$ cat src/rtl/mem_port_arbiter.sv
// Single-port memory arbiter between instruction fetch and MEM-stage access; MEM wins.
// Optional perf counters enabled by defining MEM_ARB_PERF_EN.
module mem_port_arbiter #(
  parameter int unsigned ADDR_W  = 32,
  parameter int unsigned DATA_W  = 32,
  parameter int unsigned TIMEOUT = 255
) (
  input  logic              clk,
  input  logic              rst,
  input  logic              if_req,
  input  logic [ADDR_W-1:0] if_addr,
  output logic [DATA_W-1:0] if_rdata,
  input  logic              mem_read,
  input  logic              mem_write,
  input  logic [ADDR_W-1:0] mem_addr,
  input  logic [DATA_W-1:0] mem_wdata,
  output logic [DATA_W-1:0] mem_rdata,
  output logic              stall_all,
  output logic              m_req,
  output logic              m_we,
  output logic [ADDR_W-1:0] m_addr,
  output logic [DATA_W-1:0] m_wdata,
  input  logic [DATA_W-1:0] m_rdata,
  input  logic              m_ack,
  output logic              bus_err,
  output logic [31:0]       stall_cnt,
  output logic [31:0]       txn_cnt
);

  localparam int unsigned CNT_W = (TIMEOUT > 1) ? $clog2(TIMEOUT) : 1;

  typedef enum logic [1:0] {IDLE, MEM_BUSY, IF_BUSY} state_e;

  state_e            state_q;
  logic              mem_done_q, if_done_q;
  logic [CNT_W-1:0]  to_cnt_q;
  logic              m_req_q, m_we_q, bus_err_q;
  logic [ADDR_W-1:0] m_addr_q;
  logic [DATA_W-1:0] m_wdata_q, if_rdata_q, mem_rdata_q;

  logic mem_pend, if_pend, to_hit;

  assign mem_pend  = (mem_read | mem_write) & ~mem_done_q;
  assign if_pend   = if_req & ~if_done_q;
  assign stall_all = mem_pend | if_pend;
  assign to_hit    = (to_cnt_q == CNT_W'(TIMEOUT - 1));

  // Arbitration FSM; done flags hold a served requester off until the pipeline advances
  always_ff @(posedge clk or posedge rst) begin
    if (rst) begin
      state_q     <= IDLE;
      mem_done_q  <= 1'b0;
      if_done_q   <= 1'b0;
      to_cnt_q    <= '0;
      m_req_q     <= 1'b0;
      m_we_q      <= 1'b0;
      bus_err_q   <= 1'b0;
      m_addr_q    <= '0;
      m_wdata_q   <= '0;
      if_rdata_q  <= '0;
      mem_rdata_q <= '0;
    end else begin
      case (state_q)
        IDLE: begin
          if (!stall_all) begin
            mem_done_q <= 1'b0;
            if_done_q  <= 1'b0;
          end
          if (mem_pend) begin
            state_q   <= MEM_BUSY;
            m_req_q   <= 1'b1;
            m_we_q    <= mem_write;
            m_addr_q  <= mem_addr;
            m_wdata_q <= mem_wdata;
            to_cnt_q  <= '0;
          end else if (if_pend) begin
            state_q  <= IF_BUSY;
            m_req_q  <= 1'b1;
            m_we_q   <= 1'b0;
            m_addr_q <= if_addr;
            to_cnt_q <= '0;
          end
        end
        MEM_BUSY: begin
          if (m_ack) begin
            m_req_q    <= 1'b0;
            mem_done_q <= 1'b1;
            if (!m_we_q) mem_rdata_q <= m_rdata;
            state_q    <= IDLE;
          end else if (to_hit) begin
            m_req_q     <= 1'b0;
            mem_done_q  <= 1'b1;
            mem_rdata_q <= '0;
            bus_err_q   <= 1'b1;
            state_q     <= IDLE;
          end else begin
            to_cnt_q <= to_cnt_q + CNT_W'(1);
          end
        end
        IF_BUSY: begin
          if (m_ack) begin
            m_req_q    <= 1'b0;
            if_done_q  <= 1'b1;
            if_rdata_q <= m_rdata;
            state_q    <= IDLE;
          end else if (to_hit) begin
            m_req_q    <= 1'b0;
            if_done_q  <= 1'b1;
            if_rdata_q <= '0;
            bus_err_q  <= 1'b1;
            state_q    <= IDLE;
          end else begin
            to_cnt_q <= to_cnt_q + CNT_W'(1);
          end
        end
        default: state_q <= IDLE;
      endcase
    end
  end

  assign m_req     = m_req_q;
  assign m_we      = m_we_q;
  assign m_addr    = m_addr_q;
  assign m_wdata   = m_wdata_q;
  assign bus_err   = bus_err_q;
  assign if_rdata  = if_rdata_q;
  assign mem_rdata = mem_rdata_q;

`ifdef MEM_ARB_PERF_EN
  logic        txn_end;
  logic [31:0] stall_cnt_q, txn_cnt_q;

  assign txn_end = (state_q != IDLE) & (m_ack | to_hit);

  // Free-running perf counters, wrap naturally at 32 bits
  always_ff @(posedge clk or posedge rst) begin
    if (rst) begin
      stall_cnt_q <= '0;
      txn_cnt_q   <= '0;
    end else begin
      if (stall_all) stall_cnt_q <= stall_cnt_q + 32'd1;
      if (txn_end)   txn_cnt_q   <= txn_cnt_q + 32'd1;
    end
  end

  assign stall_cnt = stall_cnt_q;
  assign txn_cnt   = txn_cnt_q;
`else
  assign stall_cnt = '0;
  assign txn_cnt   = '0;
`endif

endmodule

$ cat config.mk
export PLATFORM = ihp-sg13g2
export DESIGN_NAME = mem_port_arbiter
export DESIGN_NICKNAME = d
export VERILOG_FILES = /design/src/rtl/mem_port_arbiter.sv
export SDC_FILE = /design/constraint.sdc
export NUM_CORES = 1
export LEC_CHECK = 0
export BUFFER_PORTS_ARGS = -buffer_cell sg13g2_buf_2
export CORE_MARGIN = 18
export CORE_UTILIZATION = 45
export DETAILED_ROUTE_END_ITERATION = 8
export PLACE_DENSITY = 0.76
export SLEW_MARGIN = 5
export SYNTH_ARGS = -nofsm -noshare
export SYNTH_HDL_FRONTEND = slang
export SYNTH_SLANG_ARGS = --single-unit
$ cat constraint.sdc
create_clock -name clk -period 4.05 [get_ports clk]
set_input_delay 0.6075 -clock clk [delete_from_list [all_inputs] [get_ports clk]]
set_output_delay 0.6075 -clock clk [all_outputs]
set_load 0.05 [all_outputs]
==> results of run 1 <==
where the power goes:
| group | internal, W | total [W] | switching, W |
|---|---|---|---|
| clock network | 0.00118 | 0.00168 | 0.000502 |
| logic | 0.000966 | 0.00274 | 0.00178 |
| registers | 0.00283 | 0.00307 | 0.000239 |
| total | 0.00497 | 0.00749 | 0.00252 |
how the worst max path moves through the flow:
stage | from | endpoint | slack [ps] | depth (start not counted)
2_1_floorplan | rst | bus_err$_DFFE_PP0P_ | 800 | 1
3_3_place_gp | mem_read | m_wdata[28]$_DFFE_PP0P_ | 1860 | 8
3_5_place_dp | mem_read | m_wdata[29]$_DFFE_PP0P_ | 1790 | 8
4_1_cts | mem_read | m_wdata[29]$_DFFE_PP0P_ | 2190 | 8
5_1_grt | mem_read | m_wdata[29]$_DFFE_PP0P_ | 2100 | 8
6_report | mem_read | m_wdata[27]$_DFFE_PP0P_ | 2200 | 8
cells in the mapped netlist:
library cell and instances:
or3_1 1, o21ai_1 68, buf_4 6, nand2_1 49
buf_16 2, nand4_1 2, inv_1 48, and3_1 1
tielo 1, buf_2 14, a21oi_2 1, nand3b_1 1
a21o_1 26, nor2b_1 3, nor4_1 5, nor2_2 3
nand2b_1 5, nand3_1 45, and4_2 1, a221oi_1 2
mux2_2 9, nor3_1 4, buf_1 75, buf_8 8
a21oi_1 2, or2_1 2, and4_1 1, and2_1 3
xnor2_1 7, nor2_1 10, mux2_1 88, dfrbpq_1 143
through the flow:
| stage | instance area, um^2 | hold slack, ps | total power, W | setup WS [ps] |
|---|---|---|---|---|
| floorplan | 12820 | 289.4 | 0.005179 | 795.3 |
| global placement | 14680 | 274.0 | 0.005786 | 1861 |
| detailed placement | 14680 | 280.9 | 0.005826 | 1794 |
| CTS | 16270 | 294.7 | 0.007531 | 2190 |
| global route | 16270 | 309.0 | 0.007789 | 2103 |
| finish | 16270 | 293.1 | 0.007491 | 2198 |
registers in the layout, indices dropped and copies added, names as in the netlist:
name        flops
bus_err         1
if_done_q       1
if_rdata       32
m_addr         32
m_req           1
m_wdata        32
m_we            1
mem_done_q      1
mem_rdata      32
state_q         2
to_cnt_q        8
cells by family (layout without fill, tap and decap cells):
group | Yosys count | in the layout | share of synthesized area (%)
compound gates | 99 | 99 | 8.157
xor+xnor | 7 | 7 | 0.8216
buf+inv | 153 | 445 | 10.50
flops | 143 | 143 | 56.65
mux | 97 | 97 | 14.36
other cells | 1 | 64 | 0.05869
simple gates | 136 | 136 | 9.448
worst max-delay path, cell delays in order:
cell and delay [ps]:
buf_2 80, nor2_2 50, nor2_1 180, and2_1 240, buf_1 230, buf_1 250, buf_1 250, mux2_1 210
final cells by class:
cell class	count	area [um^2]
clock buffers	49	1504
clock inverters	15	81.65
fillers	1342	10570
inverters	48	261.3
multi-input cells	339	4055
flip-flops and latches	143	7005
tie cells	64	464.5
repair buffers	333	2898
cell usage in the layout, fill, tap and decap left out, types with 4 or more instances in the layout:
cell	instances
dfrbpq_1	143
o21ai_1	68
buf_1	68
tielo	64
buf_8	33
nor4_1	5
xnor2_1	7
nor3_1	4
mux2_2	9
nand2_1	49
nand3_1	45
nor2_1	10
buf_2	265
buf_16	16
a21o_1	26
nand2b_1	5
mux2_1	88
inv_1	63
per-layer routing:
layer | routed length (um) | vias up | global-route usage [%] | part of all wire [%]
Metal5 | 0 | - | 0 | 0
Metal4 | 385 | 0 | 0.1948 | 1.3
Metal3 | 13630 | 58 | 15.85 | 47
Metal2 | 14980 | 2351 | 22.00 | 52
Metal1 | - | 2837 | - | -
==> results.sh, run 1 <==
export IMPL_tightest_slew_ps=302.4
export IMPL_cts_root_buffer="buf_8"
export IMPL_drt_iter0_markers=225
export IMPL_ir_drop_v=0.007008
export IMPL_seq_area_frac_synth_pct=56.65
export IMPL_synthCells=636
export IMPL_end_kind="flop"
export IMPL_core_mm2=0.02684
export IMPL_grt_first_pass_wirelength_um=43450
export IMPL_final_nets=1112
export IMPL_grt_max_degree=17
export IMPL_final_min_clock_period_ps=1852
export IMPL_syn2layout_area_growth_pct=31.56
export IMPL_r2r_end="m_wdata[27]$_DFFE_PP0P_"
export IMPL_tapCellCount=0
export IMPL_placed_cells=927
export IMPL_p_per_area_mw_per_mm2=460.4
export IMPL_holdPathEnd="if_rdata[27]$_DFFE_PP0P_"
export IMPL_synth_cell_types=32
export IMPL_hold_buffers=0
export IMPL_wl_um=29000
export IMPL_wl_per_cell_um=29.26
export IMPL_dieArea_mm2=0.04071
export IMPL_grtUsageTotal_pct=9.342
export IMPL_finalHoldViolations=0
export IMPL_final_antenna_net_count=0
export IMPL_antenna_found_initial=0
export IMPL_fin_crit_sh_pct=45.72
export IMPL_synth_top_cell_area_share_pct=56.65
export IMPL_worstPathMaxFanout=8
export IMPL_utilization_pct=60.62
export IMPL_antenna_cells=0
export IMPL_insertion_delay_ps=370
export IMPL_drv_fanout=1
export IMPL_cp_required_ps=4290
export IMPL_reg2reg_depth=6
export IMPL_io_pins=330
export IMPL_fmax_mhz=540.1
export IMPL_io_buffers=265
export IMPL_drcViolationCount=0
export IMPL_setup_viol=0
export IMPL_vias_per_cell=5.294
export IMPL_grt_overflow=0
export IMPL_postCtsSetupRepairBufs=0
export IMPL_arrival_ps=2090
export IMPL_place_congestion=0.6061
export IMPL_violations="max-fanout violations"
export IMPL_grt_pass1_vias=5776
export IMPL_worstReg2RegStart="mem_done_q$_DFFE_PP0P_"
export IMPL_synth_cell_area_mm2=0.01237
export IMPL_cts_clk_slew_worst_paths_ps=20
export IMPL_drive_above_1_share_pct=33.10
export IMPL_crit_type="in2reg"
export IMPL_die_y_um=201.8
export IMPL_hp_class="reg2reg"
export IMPL_setup_tns_ps=0
export IMPL_yosys_warnings=1
export IMPL_cts_buffer_depth=3
export IMPL_synth_seq_cells=143
export IMPL_cts_tree="done"
export IMPL_drv_cap=0
export IMPL_r2r_setup_slack_ps=2340
export IMPL_fin_skew_ps=7.693
export IMPL_yosysTopAreaCell="dfrbpq_1"
export IMPL_synth_area_top_cells="dfrbpq_1, mux2_1, o21ai_1"
export IMPL_row_count=43
export IMPL_dp_hpwl_um=23250
export IMPL_rsz0062_at_grt="false"
export IMPL_h_tree_depth=5
export IMPL_start_util_pct=46.08
export IMPL_syn_avg_cell_area_um2=19.44
export IMPL_min_path_cells=2
export IMPL_slew_limit_headroom_pct=87.94
export IMPL_cts_buffers=49
export IMPL_outcome="finished with violations"
export IMPL_num_vias=5246
export IMPL_start_kind="input port"
export IMPL_clock_sinks=143
export IMPL_instances_no_fill=991
export IMPL_min_delay_start="if_rdata[27]$_DFFE_PP0P_"
export IMPL_p_leak_nw=788.4
export IMPL_postCtsResizedCells=0
export IMPL_fp_dieW_um=201.8
export IMPL_maxSlewViolCount=0
export IMPL_first_pass_iters=4
(Power assumes the default switching activity.)
==> run 2, diff against run 1 <==
==> constraint.sdc (replaced) <==
create_clock -name clk -period 1.88 [get_ports clk]
set_input_delay 0.282 -clock clk [delete_from_list [all_inputs] [get_ports clk]]
set_output_delay 0.282 -clock clk [all_outputs]
set_load 0.05 [all_outputs]
==> run 2 against run 1 <==
  * Via count is 2.8% higher
  * Sequential power is 120% higher
  * First-iteration DRC count is 9.3% higher
  * Count of clock-buffer cells in the layout stayed put
  * Sequential share of layout area is 0.25 points lower
  * The flow still finishes with violations (max-fanout violations)
  * Sequential cell count stayed put
  * Register-to-register slack worse by 1900 ps
==> results.sh, run 2 (synthesis results as in run 1) <==
export IMPL_outcome="finished with violations"
export IMPL_violations="max-fanout violations"
export IMPL_tapCellCount=0
export IMPL_start_kind="flop"
export IMPL_p_per_area_mw_per_mm2=991.3
export IMPL_num_vias=5392
export IMPL_final_nets=1125
export IMPL_grtUsageTotal_pct=9.550
export IMPL_arrival_ps=1670
export IMPL_maxSlewViolCount=0
export IMPL_crit_type="reg2reg"
export IMPL_place_congestion=0.6057
export IMPL_r2r_setup_slack_ps=450
export IMPL_cts_buffers=49
export IMPL_fin_crit_sh_pct=75.87
export IMPL_finalHoldViolations=0
export IMPL_max_stage_delay_ps=310
export IMPL_dieArea_mm2=0.04071
export IMPL_grt_max_degree=17
export IMPL_cts_clk_slew_worst_paths_ps=30
export IMPL_slowest_stage="a21oi_2"
export IMPL_slew_limit_headroom_pct=80.52
export IMPL_hp_class="in2reg"
export IMPL_drv_cap=0
export IMPL_grt_pass1_vias=5926
export IMPL_reg2reg_depth=5
export IMPL_crit_chain="and4_2 -> nand3_1 -> a21oi_2 -> buf_1 -> o21ai_1"
export IMPL_wl_per_cell_um=29.51
export IMPL_fin_ws_ps=453.6
export IMPL_fp_dieW_um=201.8
export IMPL_drv_fanout=1
export IMPL_h_tree_depth=5
export IMPL_io_buffers=265
export IMPL_fmax_mhz=701.0
export IMPL_wl_metal4_um=440
export IMPL_drcViolationCount=0
export IMPL_wl_um=29630
export IMPL_final_cell_mix="buf_2, dfrbpq_1, mux2_1"
export IMPL_cts_tree="done"
export IMPL_syn2layout_area_growth_pct=32.34
export IMPL_final_min_clock_period_ps=1426
export IMPL_first_pass_iters=7
export IMPL_place_area_mm2=0.01478
export IMPL_final_antenna_net_count=0
export IMPL_io_pins=330
export IMPL_hold_buffers=0
export IMPL_dpl_worst_slack_ps=402.1
export IMPL_wl_metal3_um=13840
export IMPL_min_path_cells=3
export IMPL_insertion_delay_ps=370
export IMPL_worstPathMaxFanout=8
export IMPL_antenna_cells=0
export IMPL_antenna_found_initial=0
export IMPL_vias_per_cell=5.371
export IMPL_end_kind="flop"
export IMPL_layout_commonest_cell="buf_2"
export IMPL_cp_required_ps=2120
export IMPL_postCtsResizedCells=0
export IMPL_stdcell_area_mm2=0.01637
export IMPL_drt_iter0_markers=246
export IMPL_drive_above_1_share_pct=32.77
export IMPL_cts_root_buffer="buf_8"
export IMPL_setup_viol=0
export IMPL_postCtsSetupRepairBufs=0
export IMPL_grt_overflow=0
export IMPL_power_total_w=0.01622
export IMPL_core_mm2=0.02684
export IMPL_rsz0062_at_grt="false"
export IMPL_grt_first_pass_wirelength_um=43990
export IMPL_setup_tns_ps=0
export IMPL_p_leak_nw=782.8
export IMPL_start_util_pct=46.08
export IMPL_row_count=43
export IMPL_hold_ws_ps=82.16
export IMPL_drt_metal2_wl_um=15350
export IMPL_fin_skew_ps=12.41
export IMPL_clock_sinks=143
export IMPL_tightest_slew_ps=488.5
export IMPL_cts_buffer_depth=3
export IMPL_die_y_um=201.8
export IMPL_ir_drop_v=0.01084
export IMPL_dp_hpwl_um=23620
==> run 2: cell count changes in the layout (fill, tap and decap cells not counted) <==
cell   delta
inv_2     +1
inv_1     -1
buf_1    +13
==> run 2: metrics by stage <==
stage | cells | util, %
3_3_place_gp | 940 | 55.07
2_1_floorplan | 699 | -
3_5_place_dp | 940 | 55.07
6_report | 1004 | 60.98
5_1_grt | 1004 | 60.98
4_1_cts | 1004 | 60.98
==> run 2: final cells by class <==
| type | instances | area, um^2 |
|---|---|---|
| sequential | 143 | 7005 |
| clock buffer | 49 | 1504 |
| fill | 1349 | 10470 |
| multi-input combinational | 339 | 4055 |
| clock inverter | 15 | 81.65 |
| inverter | 48 | 263.1 |
| tie | 64 | 464.5 |
| timing repair buffer | 346 | 2992 |
==> run 2: final timing paths <==
path                                    startpoint                  endpoint
max                        to_cnt_q[2]$_DFFE_PP0P_  if_rdata[10]$_DFFE_PP0P_
min                                     m_rdata[2]  mem_rdata[2]$_DFFE_PP0P_
max reg2reg                to_cnt_q[2]$_DFFE_PP0P_  if_rdata[10]$_DFFE_PP0P_
min reg2reg                    bus_err$_DFFE_PP0P_       bus_err$_DFFE_PP0P_
max in group asynchronous                      rst   to_cnt_q[7]$_DFFE_PP0P_
min in group asynchronous                      rst    m_addr[24]$_DFFE_PP0P_
==> run 2: metal layers <==
| layer | vias up | part of all wire (%) | global-route usage (%) |
|---|---|---|---|
| Metal5 | - | 0 | 0 |
| Metal2 | 2490 | 52 | 22.64 |
| Metal4 | 0 | 1.5 | 0.1407 |
| Metal1 | 2853 | - | - |
| Metal3 | 49 | 47 | 16.13 |
==> run 2: where the power goes <==
part | internal [W] | switching (W)
clock network | 0.00254 | 0.00108
logic | 0.00210 | 0.00389
registers | 0.00609 | 0.000522
==> run 2: critical path, delay by kind of cell (launching register included) <==
| family | cells | cell delay [ps] |
|---|---|---|
| buffers and inverters | 1 | 260 |
| and+or+nand+nor | 2 | 420 |
| AOI/OAI and AO/OA | 2 | 400 |
| DFF | 1 | 220 |
==> run 3, diff against run 2 <==
--- a/config.mk
+++ b/config.mk
@@ -7,9 +7,9 @@
 export LEC_CHECK = 0
 export BUFFER_PORTS_ARGS = -buffer_cell sg13g2_buf_2
 export CORE_MARGIN = 18
-export CORE_UTILIZATION = 45
+export CORE_UTILIZATION = 44
 export DETAILED_ROUTE_END_ITERATION = 8
-export PLACE_DENSITY = 0.76
+export PLACE_DENSITY = 0.78
 export SLEW_MARGIN = 5
 export SYNTH_ARGS = -nofsm -noshare
 export SYNTH_HDL_FRONTEND = slang
==> constraint.sdc (replaced) <==
create_clock -name clk -period 1.3 [get_ports clk]
set_input_delay 0.195 -clock clk [delete_from_list [all_inputs] [get_ports clk]]
set_output_delay 0.195 -clock clk [all_outputs]
set_load 0.05 [all_outputs]
==> run 3 against run 2 <==
  * Non-clock buffer count increased by 57
  * The flow still finishes with violations (max-fanout violations)
  * Combinational power increased by 50%
  * Sequential cell count unchanged
  * Sequential share of layout area decreased by 2.5 points
  * Utilization increased by 1.6 points
  * Total power increased by 47%
  * Routed wire length increased by 8.6%
  * Register-to-register slack got worse by 330 ps
  * Critical path depth decreased by 1
  * Worst hold slack got worse by 67 ps
==> results.sh, run 3 (synthesis results as in run 1) <==
export IMPL_outcome="finished with violations"
export IMPL_violations="max-fanout violations"
export IMPL_drv_fanout=1
export IMPL_power_total_w=0.02384
export IMPL_vias_per_cell=5.354
export IMPL_clkPwrFrac_pct=22.2
export IMPL_wl_metal4_um=535
export IMPL_cp_required_ps=1110
export IMPL_antenna_cells=0
export IMPL_final_cell_mix="buf_2, dfrbpq_1, mux2_1"
export IMPL_dpl_worst_slack_ps=127.5
export IMPL_syn2layout_area_growth_pct=40.68
export IMPL_place_congestion=0.6026
export IMPL_tightest_slew_ps=246.3
export IMPL_fp_dieW_um=203.7
export IMPL_multi_input_area_mm2=0.004055
export IMPL_h_tree_depth=5
export IMPL_place_area_mm2=0.01497
export IMPL_wl_per_cell_um=30.33
export IMPL_instances_no_fill=1061
export IMPL_maxSlewViolCount=0
export IMPL_drv_cap=0
export IMPL_register_area_mm2=0.007005
export IMPL_utilization_pct=62.62
export IMPL_fin_ws_ps=86.59
export IMPL_io_buffers=265
export IMPL_fin_crit_sh_pct=93.34
export IMPL_tapCellCount=0
export IMPL_dp_hpwl_um=23690
export IMPL_grt_first_pass_wirelength_um=45760
export IMPL_end_kind="output port"
export IMPL_layout_commonest_cell="buf_2"
export IMPL_slew_limit_headroom_pct=90.18
export IMPL_antenna_found_initial=0
export IMPL_start_util_pct=44.51
export IMPL_p_per_area_mw_per_mm2=1370
export IMPL_swShare_pct=33.88
export IMPL_num_vias=5681
export IMPL_stdcell_area_mm2=0.01740
export IMPL_start_kind="flop"
export IMPL_final_antenna_net_count=0
export IMPL_clock_sinks=143
export IMPL_p_int_w=0.01577
export IMPL_ir_drop_v=0.01825
export IMPL_fin_skew_ps=11.11
export IMPL_placed_cells=946
export IMPL_io_pins=330
export IMPL_first_pass_iters=4
export IMPL_row_count=44
export IMPL_hp_class="in2reg"
export IMPL_setup_viol=0
export IMPL_core_mm2=0.02778
export IMPL_arrival_ps=1020
export IMPL_finalHoldViolations=0
export IMPL_grtUsageTotal_pct=9.797
export IMPL_wl_um=32180
export IMPL_cts_root_buffer="buf_8"
export IMPL_power_frac_comb_pct=37.6
export IMPL_final_min_clock_period_ps=1213
export IMPL_die_y_um=203.7
export IMPL_cts_clk_slew_worst_paths_ps=30
export IMPL_final_nets=1182
export IMPL_switchingPower_w=0.008078
export IMPL_worstPathMaxFanout=4
export IMPL_rsz0062_at_grt="false"
export IMPL_insertion_delay_ps=370
export IMPL_grt_overflow=0
export IMPL_cts_buffer_depth=3
export IMPL_drt_metal2_wl_um=17320
export IMPL_fmax_mhz=824.1
export IMPL_crit_type="reg2out"
export IMPL_drive_above_1_share_pct=34.12
export IMPL_wl_metal3_um=14330
export IMPL_power_frac_seq_pct=40.2
export IMPL_drcViolationCount=0
export IMPL_p_leak_nw=801.2
export IMPL_cts_buffers=49
export IMPL_nFillCells=1338
export IMPL_cts_tree="done"
export IMPL_grt_max_degree=17
export IMPL_dieArea_mm2=0.04147
export IMPL_drt_iter0_markers=298
export IMPL_grt_pass1_vias=6060
==> run 3: changes by cell type in the layout (fill, tap and decap cells not counted), sizes merged <==
cell and change:
buf +6, dlygate4sd3 +51
==> run 3: power groups by stage <==
| stage | logic, W | clock network (W) | registers [W] |
|---|---|---|---|
| 6_report | 0.00897 | 0.00529 | 0.00958 |
| 3_3_place_gp | 0.00870 | 0 | 0.00954 |
| 5_1_grt | 0.00943 | 0.00554 | 0.00974 |
| 4_1_cts | 0.00892 | 0.00532 | 0.00957 |
| 3_5_place_dp | 0.00880 | 0 | 0.00959 |
| 2_1_floorplan | 0.00353 | 0 | 0.0126 |
==> run 3: area by class of cell <==
| cell class | instances | share of cell area [%] |
|---|---|---|
| flip-flops and latches | 143 | 40.26 |
| multi-input cells | 339 | 23.31 |
| repair buffers | 403 | 23.11 |
| clock buffers | 49 | 8.645 |
| tie cells | 64 | 2.670 |
| inverters | 48 | 1.533 |
| clock inverters | 15 | 0.4693 |
==> run 3: repair_timing <==
item,in CTS,in global routing
hold buffers,27,24
endpoints found under the setup margin,0,1
endpoints found under the hold margin,34,24
gates resized for setup,0,2
setup buffers,0,0
==> run 3: worst paths after layout <==
kind / startpoint / to / slack, ps / cells past startpoint
worst min-delay path: m_rdata[30] / if_rdata[30]$_DFFE_PP0P_ / 20 / 3
worst max-delay path: if_done_q$_DFFE_PP0P_ / stall_all / 90 / 4
worst max register to register: to_cnt_q[2]$_DFFE_PP0P_ / if_rdata[19]$_DFFE_PP0P_ / 120 / 6
min in group asynchronous: rst / m_wdata[14]$_DFFE_PP0P_ / 160 / 3
worst min register to register: bus_err$_DFFE_PP0P_ / bus_err$_DFFE_PP0P_ / 290 / 1
max in group asynchronous: rst / mem_rdata[20]$_DFFE_PP0P_ / 770 / 4
==> run 3: worst max-delay path: stages (launching register included) <==
cell and delay, ps:
dfrbpq_1 170, nand2b_1 120, o21ai_1 80, buf_2 130
buf_4 140
==> run 3: through the flow <==
step	setup TNS, ps	hold WS, ps
after floorplan	-2603	289.4
after global placement	0	275.9
after detailed placement	0	283.1
after CTS	0	0.4814
after global routing	0	0.08285
final	0	15.01
==> run 3: metal layers <==
metal   track usage [%]  vias to the layer above  share of wire (%)
Metal2            24.49                     2643                 54
Metal3            15.50                       75                 45
Metal5                0                        -                  0
Metal4           0.2367                        0                1.7
Metal1                -                     2963                  -
